[src/rtl/mem_arbiter.sv]
// Two-port arbiter and sequencer for a shared single-port data memory.
// Each grant runs IDLE -> ACCESS -> RESP, so one access completes every three cycles.
module mem_arbiter #(
  parameter int AW = 8,
  parameter int DW = 8
) (
  input  logic          clk,
  input  logic          rst,
  input  logic          prio_mode,
  input  logic          req0,
  input  logic          req1,
  input  logic          we0,
  input  logic          we1,
  input  logic [AW-1:0] addr0,
  input  logic [AW-1:0] addr1,
  input  logic [DW-1:0] wdata0,
  input  logic [DW-1:0] wdata1,
  output logic          ack0,
  output logic          ack1,
  output logic [DW-1:0] rdata0,
  output logic [DW-1:0] rdata1,
  output logic          mem_read,
  output logic          mem_write,
  output logic [AW-1:0] mem_addr,
  output logic [DW-1:0] mem_wdata,
  input  logic [DW-1:0] mem_rdata,
  output logic          busy,
  output logic [1:0]    dbg_state
);

  localparam logic [1:0] IDLE   = 2'd0;
  localparam logic [1:0] ACCESS = 2'd1;
  localparam logic [1:0] RESP   = 2'd2;

  // Handshake: reqN is a level held (with weN/addrN/wdataN stable) until the
  // one-cycle ackN pulse; a req still high in the following IDLE is a new request.
  logic [1:0] state;
  logic       gnt;
  logic       last_gnt;
  logic       lat_we;
  logic       winner;

  // Round-robin contention hands the grant to the port that did not win last time.
  always_comb begin
    winner = ~req0;
    if (!prio_mode && req0 && req1) winner = ~last_gnt;
  end

  always_ff @(posedge clk or negedge rst) begin
    if (!rst) begin
      state     <= IDLE;
      gnt       <= 1'b0;
      last_gnt  <= 1'b1;
      lat_we    <= 1'b0;
      mem_addr  <= '0;
      mem_wdata <= '0;
      rdata0    <= '0;
      rdata1    <= '0;
    end else begin
      case (state)
        IDLE: begin
          if (req0 || req1) begin
            state     <= ACCESS;
            gnt       <= winner;
            last_gnt  <= winner;
            lat_we    <= winner ? we1 : we0;
            mem_addr  <= winner ? addr1 : addr0;
            mem_wdata <= winner ? wdata1 : wdata0;
          end
        end
        ACCESS: begin
          state <= RESP;
          if (!lat_we) begin
            if (gnt) rdata1 <= mem_rdata;
            else     rdata0 <= mem_rdata;
          end
        end
        RESP:    state <= IDLE;
        default: state <= IDLE;
      endcase
    end
  end

  // Strobes and acks decode straight from state so reset removes them at once.
  assign mem_read  = (state == ACCESS) && !lat_we;
  assign mem_write = (state == ACCESS) && lat_we;
  assign ack0      = (state == RESP) && !gnt;
  assign ack1      = (state == RESP) && gnt;
  assign busy      = (state != IDLE);
  assign dbg_state = state;

endmodule

[config.mk]
export PLATFORM = ihp-sg13g2
export DESIGN_NAME = mem_arbiter
export DESIGN_NICKNAME = d
export VERILOG_FILES = /design/src/rtl/mem_arbiter.sv
export SDC_FILE = /design/constraint.sdc
export NUM_CORES = 1
export LEC_CHECK = 0
export BUFFER_PORTS_ARGS = -buffer_cell sg13g2_buf_2
export CAP_MARGIN = 20
export CORE_AREA = 30 30 116 119
export CTS_CLUSTER_SIZE = 7
export DETAILED_ROUTE_END_ITERATION = 7
export DIE_AREA = 0 0 146 149
export GPL_TIMING_DRIVEN = 0
export HOLD_SLACK_MARGIN = 0.08
export PLACE_DENSITY = 0.74
export SYNTH_ARGS = -nofsm -noshare
export SYNTH_HDL_FRONTEND = slang
export SYNTH_SLANG_ARGS = --single-unit
[constraint.sdc]
create_clock -name clk -period 0.9 [get_ports clk]
set_input_delay 0.135 -clock clk [delete_from_list [all_inputs] [get_ports clk]]
set_output_delay 0.135 -clock clk [all_outputs]
set_load 0.02 [all_outputs]
==> qor.txt, run 1 <==
outcome: complete, but fails checks
failing checks: negative setup slack
Die Area: 21800 µm²
leading cell types in the layout, fill and taps excluded: buf_2, dfrbpq_1, buf_1
number of global-route vias before repair: 1681
hold path depth: 3
synth unique cells: 19
Core Util, Final: 67.4%
VDD IR max: 8.77 mV
clock tree buffer depth: 2
Area after DPL: 3950 µm²
Die Span X: 146 µm
Cell Area, Synth: 3060 µm²
Synth Warn #: 1
slowest CP cell: dfrbpq_2
minimum clock period after layout: 0.968 ns
num tapcells: 0
endpoints failing hold: 0
DP Cell Count: 255
Metal4 WL: 199 µm
Final Cell Area: 5010 µm²
post-synthesis cell count: 154
Synth Net Count: 201
DPL Wire Length: 6.94 mm
Clock Skews: 0.00576 ns
CP dominant cell by count: buf_8
Metal3 wire len: 4.21 mm
via count: 1618
Root Buffer: buf_4
Slew HR: 90.7%
Crit. End Element: output pin
First-pass DRT Iterations: 4
worst-skew pair later-pin latency: 0.23 ns
DRC viols: 0
Antenna Nets Post-Route: 0
Critical Setup Path Class: flip-flop to output pin
reg-to-reg startpoint: dbg_state[1]
max-fanout violation count: 0
CP Data Arrival Time: 0.83 ns
num rows: 23
IO Count: 86
CP peak stage delay: 0.20 ns
first-pass GRT wire length: 12.6 mm
# diodes: 0
GRT Total Usage: 5.51%
Placer Congestion: 0.554
Pwr Density: 1620 nW/µm²
GRT overflow: 0
share of layout cells above drive strength 1: 43.5%
flop-to-flop setup slack: -0.05 ns
period utilisation layout: 108%
post-synthesis register bit count: 37
Final nets: 348
Max Clock Freq: 1030 MHz
# port buffers: 85
CTS Sinks: 37
Placement Setup Slack: -0.597 ns
drt via density: 5.29
CTS buffer count: 9
Avg Inst Size Synth: 19.8 µm²
DR WL/cell: 29.2 µm
setup ws final: -0.0683 ns
largest fanout on the critical path: 3
hold endpoint: mem_addr[0]
commonest non-fill, non-tap cell in the layout: buf_2
Pleak: 201 nW
fin. max-slew vios: 0
R2R cell count: 8
initial antenna violation count: 0
sequential fraction of the synthesis area: 59.3%
Area growth syn-to-layout: 63.8%
CTS tree: done
Req. time, crit path: 0.76 ns
Starting Density: 41.1%
fin cells: 306
initial DRC count: 84
Hold WC Path Type: input port to flip-flop
CP startpoint kind: flip-flop
largest net degree at the start of global routing: 9
WL Metal2: 4.53 mm
startpoint of the worst hold path: addr0[0]
total negative slack: -1.06 ns
core area: 7430 µm²
Detailed Route WL: 8.94 mm
Clock transition at path regs: 0.04 ns
RSZ-0062 raised after global routing: yes
final setup fails: 36
RR Endpoint: mem_wdata[7]
die height: 149 µm
Max-Cap Viols: 0
Tightest Pin Transition: 0.233 ns
H-tree Lvls: 3
CP Cell Sequence: nor2_2 -> buf_2 -> buf_8 -> buf_8 -> inv_4 -> buf_8
cells in the mapped netlist:
cell | n | area share (%)
nand3b_1 | 1 | 0.42
nand2_2 | 1 | 0.36
buf_1 | 1 | 0.24
nor3_1 | 2 | 0.59
buf_4 | 2 | 0.95
a22oi_1 | 18 | 6.4
nand2b_1 | 1 | 0.30
nor2_1 | 1 | 0.24
o21ai_1 | 19 | 5.6
and3_1 | 17 | 7.1
buf_2 | 7 | 2.1
nor3_2 | 1 | 0.53
nor2_2 | 2 | 0.71
mux2_1 | 16 | 9.5
inv_1 | 24 | 4.3
nand2b_2 | 1 | 0.48
dfrbpq_1 | 37 | 59
nand3_1 | 1 | 0.30
and2_1 | 2 | 0.59
critical path: cells and delay by family (launching register included):
kind	cells	cell delay [ns]
flops	1	0.20
buf+inv	5	0.33
simple gates	1	0.07
registers in the layout (all words and copies together), names as in the netlist:
name and flops:
mem_wdata 8, last_gnt 1, rdata0 8, mem_addr 8
gnt 1, dbg_state 2, rdata1 8, lat_we 1
report_power, final:
group	internal (mW)	switching, mW
clock	0.426	0.396
combinational	2.02	1.63
sequential	3.35	0.286
per-layer routing:
| metal | share of wire, % | vias to the layer above | track usage, % |
|---|---|---|---|
| Metal5 | 0 | - | 0 |
| Metal4 | 2.2 | 0 | 0 |
| Metal3 | 47 | 38 | 9.58 |
| Metal2 | 51 | 720 | 12.8 |
| Metal1 | - | 860 | - |
layout make-up:
class,instances,area [µm²]
Inverter,24,143
Timing Repair Buffer,137,1630
Clock inverter,3,16.3
Sequential cell,37,1820
Fill cell,340,2420
Buffer,9,209
Multi-Input combinational cell,83,1030
Clock buffer,13,160
how the worst max path moves through the flow:
stage                  from           to  slack [ns]  cells after the start
2_1_floorplan  dbg_state[1]    rdata0[0]       -0.03                      3
3_5_place_dp           req1  mem_addr[0]       -0.60                     10
4_1_cts        dbg_state[1]         busy       -0.08                      6
6_report       dbg_state[1]         busy       -0.07                      6
5_1_grt        dbg_state[1]         busy       -0.12                      6
3_3_place_gp   dbg_state[1]    rdata0[4]       -0.12                      3
timing repair:
item,in CTS,in global routing
setup buffers,14,8
pin swaps,13,7
endpoints found under the hold margin,15,1
setup endpoints to repair,28,40
gates resized for setup,49,10
gates cloned,0,0
hold buffers,15,1
cells by family after synthesis:
| logic type | Yosys count | share of synthesized area, % |
|---|---|---|
| buffers and inverters | 34 | 7.54 |
| flip-flops | 37 | 59.3 |
| multiplexers | 16 | 9.50 |
| AND/OR/NAND/NOR | 30 | 11.6 |
| AO/OA/AOI/OAI | 37 | 12.0 |
metrics by stage:
stage / hold slack, ns / power [mW]
CTS: 0.0819 / 7.99
detailed placement: 0.309 / 6.26
floorplan: 0.232 / 5.10
global placement: 0.299 / 6.12
global route: 0.0816 / 8.49
finish: 0.0976 / 8.11
(Power assumes the default switching activity.)
==> run 2, diff against run 1 <==
- CELL_PAD_IN_SITES_DETAIL_PLACEMENT: unset -> 1
- CELL_PAD_IN_SITES_GLOBAL_PLACEMENT: unset -> 1
- CORE_AREA: 30 30 116 119 -> 30 30 128 131
- DIE_AREA: 0 0 146 149 -> 0 0 158 161
==> run 2 against run 1 <==
  * The run still ends with negative setup slack unresolved
  * Largest power group unchanged
  * Hold slack improved by 0.0024 ns
  * Worst setup slack got worse by 0.078 ns
  * Critical path type is now flip-flop to flip-flop
  * Utilization fell by 15 points
  * Count of clock-buffer cells in the layout fell by 1
  * Global-route usage fell by 0.28 points
  * Register-to-register slack got worse by 0.097 ns
  * Highest routed layer unchanged
  * Critical path depth rose by 3
  * Clock power rose by 2%
==> qor.txt, run 2 (synthesis results as in run 1) <==
Clock transition at path regs: 0.04 ns
RR Endpoint: mem_addr[7]
period utilisation layout: 116%
endpoints failing hold: 0
filler instances: 628
CP Data Arrival Time: 1.16 ns
leading cell types in the layout, fill and taps excluded: buf_2, dfrbpq_1, inv_1, buf_1, o21ai_1
Tightest Pin Transition: 0.244 ns
Starting Density: 31.9%
Crit. End Element: flip-flop
num rows: 26
Placement Setup Slack: -0.595 ns
Req. time, crit path: 1.02 ns
crit path from: dbg_state[1]
VDD IR max: 9.55 mV
Final nets: 348
CP Capture Point: mem_addr[7]
max-fanout violation count: 0
drt via density: 5.21
initial antenna violation count: 0
Pleak: 302 nW
Antenna Nets Post-Route: 0
IO Count: 86
# diodes: 0
CP Cell Sequence: nor2_2 -> buf_1 -> buf_1 -> nand2b_1 -> buf_8 -> buf_16 -> buf_16 -> a22oi_1 -> o21ai_1
CTS Sinks: 37
DR WL/cell: 32.2 µm
Area growth syn-to-layout: 63.6%
initial DRC count: 65
Placer Congestion: 0.561
Die Area: 25400 µm²
CTS tree: done
reg-to-reg startpoint: dbg_state[1]
CTS buffer count: 9
GRT overflow: 0
Critical Setup Path Class: flip-flop to flip-flop
DPL Wire Length: 7.59 mm
CP peak stage delay: 0.20 ns
Slew HR: 90.3%
core area: 9580 µm²
Clock Skews: 0.00954 ns
Detailed Route WL: 9.84 mm
die height: 161 µm
fin. max-slew vios: 0
DRC viols: 0
first-pass GRT wire length: 13.9 mm
failing checks: negative setup slack
worst-skew pair later-pin latency: 0.23 ns
GRT Total Usage: 5.23%
Max-Cap Viols: 0
number of global-route vias before repair: 1838
RSZ-0062 raised after global routing: yes
Power Total: 8.31 mW
final setup fails: 40
Die Span X: 158 µm
CP startpoint kind: flip-flop
fin cells: 305
outcome: complete, but fails checks
largest net degree at the start of global routing: 9
Pwr Density: 1660 nW/µm²
# port buffers: 85
total negative slack: -3.21 ns
DP Cell Count: 255
Root Buffer: buf_4
clock tree buffer depth: 2
Hold WC Path Type: input port to flip-flop
largest fanout on the critical path: 8
slowest CP cell: dfrbpq_2
via count: 1590
flop-to-flop setup slack: -0.15 ns
num tapcells: 0
Max Clock Freq: 955 MHz
minimum clock period after layout: 1.05 ns
share of layout cells above drive strength 1: 43.0%
R2R cell count: 9
First-pass DRT Iterations: 4
setup ws final: -0.147 ns
commonest non-fill, non-tap cell in the layout: buf_2
H-tree Lvls: 3
==> run 2: cell type report <==
type	instances	area [µm²]	share of cell area [%]
sequential	37	1820	36.3
timing repair buffer	137	1620	32.4
multi-input combinational	83	1030	20.5
buffer	9	209	4.17
inverter	24	160	3.19
clock buffer	12	152	3.05
clock inverter	3	16.3	0.327
==> run 2: repair_timing <==
| item | in CTS | in global routing |
|---|---|---|
| gates resized for setup | 46 | 7 |
| setup buffers | 13 | 7 |
| setup endpoints to repair | 30 | 40 |
| pin swaps | 15 | 9 |
| endpoints found under the hold margin | 16 | 1 |
| hold buffers | 16 | 1 |
==> run 2: through the flow <==
| stage | cell area, µm² | util [%] | hold slack [ns] |
|---|---|---|---|
| 2_1_floorplan | 3060 | - | 0.232 |
| 3_3_place_gp | 3830 | 40.0 | 0.296 |
| 5_1_grt | 5000 | 52.2 | 0.0812 |
| 3_5_place_dp | 3950 | 41.2 | 0.311 |
| 4_1_cts | 4850 | 50.7 | 0.0893 |
| 6_report | 5000 | 52.2 | 0.100 |
==> run 2: worst min-delay path by stage <==
stage	startpoint	end	slack (ns)	depth (start not counted)
final	mem_rdata[3]	rdata0[3]	0.1	2
after floorplan	rst	gnt	0.23	0
after global placement	last_gnt	last_gnt	0.30	2
after detailed placement	rdata0[3]	rdata0[3]	0.31	1
after CTS	wdata0[2]	mem_wdata[2]	0.09	3
after global routing	mem_rdata[3]	rdata0[3]	0.08	2
==> run 2: critical path, delay by kind of cell (launching register included) <==
kind,cells,cell delay (ns)
and+or+nand+nor,2,0.17
AOI/OAI and AO/OA,2,0.15
buffers and inverters,5,0.41
DFF,1,0.20
==> run 2: report_power, final <==
| part | switching [mW] | internal (mW) | total, mW |
|---|---|---|---|
| Clock | 0.423 | 0.414 | 0.838 |
| Combinational | 1.73 | 2.11 | 3.84 |
| Sequential | 0.284 | 3.35 | 3.63 |
==> run 2: per-layer routing <==
layer	global-route usage, %	vias up	routed length [µm]
Metal2	12.3	721	5080
Metal4	0	0	28
Metal5	0	-	0
Metal1	-	861	-
Metal3	8.95	8	4730
==> run 3, diff against run 2 <==
- CORE_AREA: 30 30 128 131 -> 30 30 122 125
- DIE_AREA: 0 0 158 161 -> 0 0 152 155
- PLACE_DENSITY: 0.74 -> 0.88
- clock period: 0.9 -> 1.1 ns (I/O delays scaled with it)
==> run 3 against run 2 <==
  * The flow now finishes without violations
  * Global-route usage rose by 0.20 points
  * Clock power down 25%
  * Critical path depth fell by 3
  * First-iteration DRC count up 57%
  * Critical endpoint is now busy
  * Largest cell class is now sequential cells
  * Total power down 28%
  * Final area shrank 15%
  * Hold slack improved by 0.014 ns
  * Sequential share of layout area grew 6.3 points
  * Via count down 5.3%
  * Die area shrank 7.4%
  * Largest power group is now registers
==> qor.txt, run 3 (synthesis results as in run 1) <==
outcome: completed
Clock Skews: 0.00446 ns
Largest delay share family, worst path: buffers and inverters
CP dominant cell by count: buf_8
hold path depth: 3
max-fanout violation count: 0
via count: 1505
CTS tree: done
Final nets: 317
DR WL/cell: 35.1 µm
Die Span X: 152 µm
initial antenna violation count: 0
CP bufs+invs: 5
initial DRC count: 102
DPL Wire Length: 7.80 mm
R2R cell count: 8
CP Data Arrival Time: 0.87 ns
final setup fails: 0
Crit. End Element: output pin
Slew HR: 90.2%
first-pass GRT wire length: 13.5 mm
minimum clock period after layout: 1.03 ns
H-tree Lvls: 3
DP Cell Count: 255
GRT Total Usage: 5.43%
Power Total: 6.02 mW
Die Area: 23600 µm²
CP Cell Sequence: nor2_2 -> buf_2 -> buf_8 -> buf_8 -> inv_2 -> buf_8
slowest CP cell: dfrbpq_2
period utilisation layout: 93.7%
core area: 8660 µm²
Pwr Density: 1410 nW/µm²
Placer Congestion: 0.554
number of global-route vias before repair: 1672
# port buffers: 85
fin. max-slew vios: 0
Max Clock Freq: 970 MHz
clock tree buffer depth: 2
Req. time, crit path: 0.94 ns
commonest non-fill, non-tap cell in the layout: buf_2
Max-Cap Viols: 0
Tightest Pin Transition: 0.246 ns
CP startpoint kind: flip-flop
VDD IR max: 7.67 mV
Core Util, Final: 49.2%
Starting Density: 35.3%
worst-skew pair later-pin latency: 0.22 ns
total negative slack: 0 ns
Critical Setup Path Class: flip-flop to output pin
die height: 155 µm
Detailed Route WL: 9.50 mm
Root Buffer: buf_4
filler instances: 591
IO Count: 86
endpoints failing hold: 0
num rows: 25
CP Depth: 6
First-pass DRT Iterations: 4
Antenna Nets Post-Route: 0
CTS buffer count: 9
Clock transition at path regs: 0.04 ns
largest net degree at the start of global routing: 9
num tapcells: 0
CP peak stage delay: 0.19 ns
CTS Sinks: 37
largest fanout on the critical path: 8
share of layout cells above drive strength 1: 45.0%
drt via density: 5.55
leading cell types in the layout, fill and taps excluded: buf_2, dfrbpq_1, inv_1
Area growth syn-to-layout: 39.4%
DRC viols: 0
Hold WC Path Type: input port to flip-flop
GRT overflow: 0
fin cells: 271
Pleak: 281 nW
# diodes: 0
## run 3: cell count changes in the layout (fill, tap and decap cells not counted), moves of 3 or more
cell / delta
dlygate4sd3_1: -17
buf_4: +4
buf_1: -13
buf_2: +3
inv_1: +3
buf_16: -7
buf_8: -4
## run 3: where the power goes
part / total, mW / switching (mW) / internal [mW]
registers: 2.98 / 0.242 / 2.74
clock network: 0.626 / 0.318 / 0.308
logic: 2.41 / 1.26 / 1.15
## run 3: layer usage
metal	routed length, µm	share of wire [%]	vias to the layer above	track usage [%]
Metal1	-	-	795	-
Metal2	5400	57	698	14.5
Metal3	4020	42	12	8.04
Metal4	87	0.92	0	0
Metal5	0	0	-	0
## run 3: worst paths after layout
check | to | slack, ns | start
min in group asynchronous | rdata0[4] | 0.26 | rst
hold reg to reg | last_gnt | 0.31 | last_gnt
setup reg to reg | mem_addr[6] | 0.08 | dbg_state[1]
max in group asynchronous | last_gnt | 0.27 | rst
setup / recovery | busy | 0.07 | dbg_state[1]
hold / removal | mem_addr[5] | 0.11 | addr0[5]
## run 3: repair_timing
| item | CTS | global route |
|---|---|---|
| endpoints found under the setup margin | 10 | 26 |
| gates resized for setup | 13 | 12 |
| pin swaps | 1 | 3 |
| setup buffers | 2 | 2 |
| hold buffers | 0 | 0 |
## run 3: cell type report
cell class	instances	area (µm²)	share of cell area, %
multi-input combinational	83	1010	23.8
sequential	37	1820	42.7
timing repair buffer	105	1020	24.0
buffer	10	129	3.03
inverter	24	132	3.11
clock inverter	3	16.3	0.383
clock buffer	9	131	3.07
## run 3: per-stage QoR
stage / hold slack (ns) / worst slack, ns / cell area (µm²)
2_1_floorplan: 0.262 / 0.145 / 3060
3_3_place_gp: 0.293 / 0.0748 / 3830
3_5_place_dp: 0.308 / -0.388 / 3940
4_1_cts: 0.105 / 0.00931 / 4150
5_1_grt: 0.0961 / -0.00734 / 4260
6_report: 0.114 / 0.0691 / 4260
## run 3: worst min-delay path, cell delays in order
cell and delay (ns):
buf_2 0.06, inv_1 0.03, o21ai_1 0.05
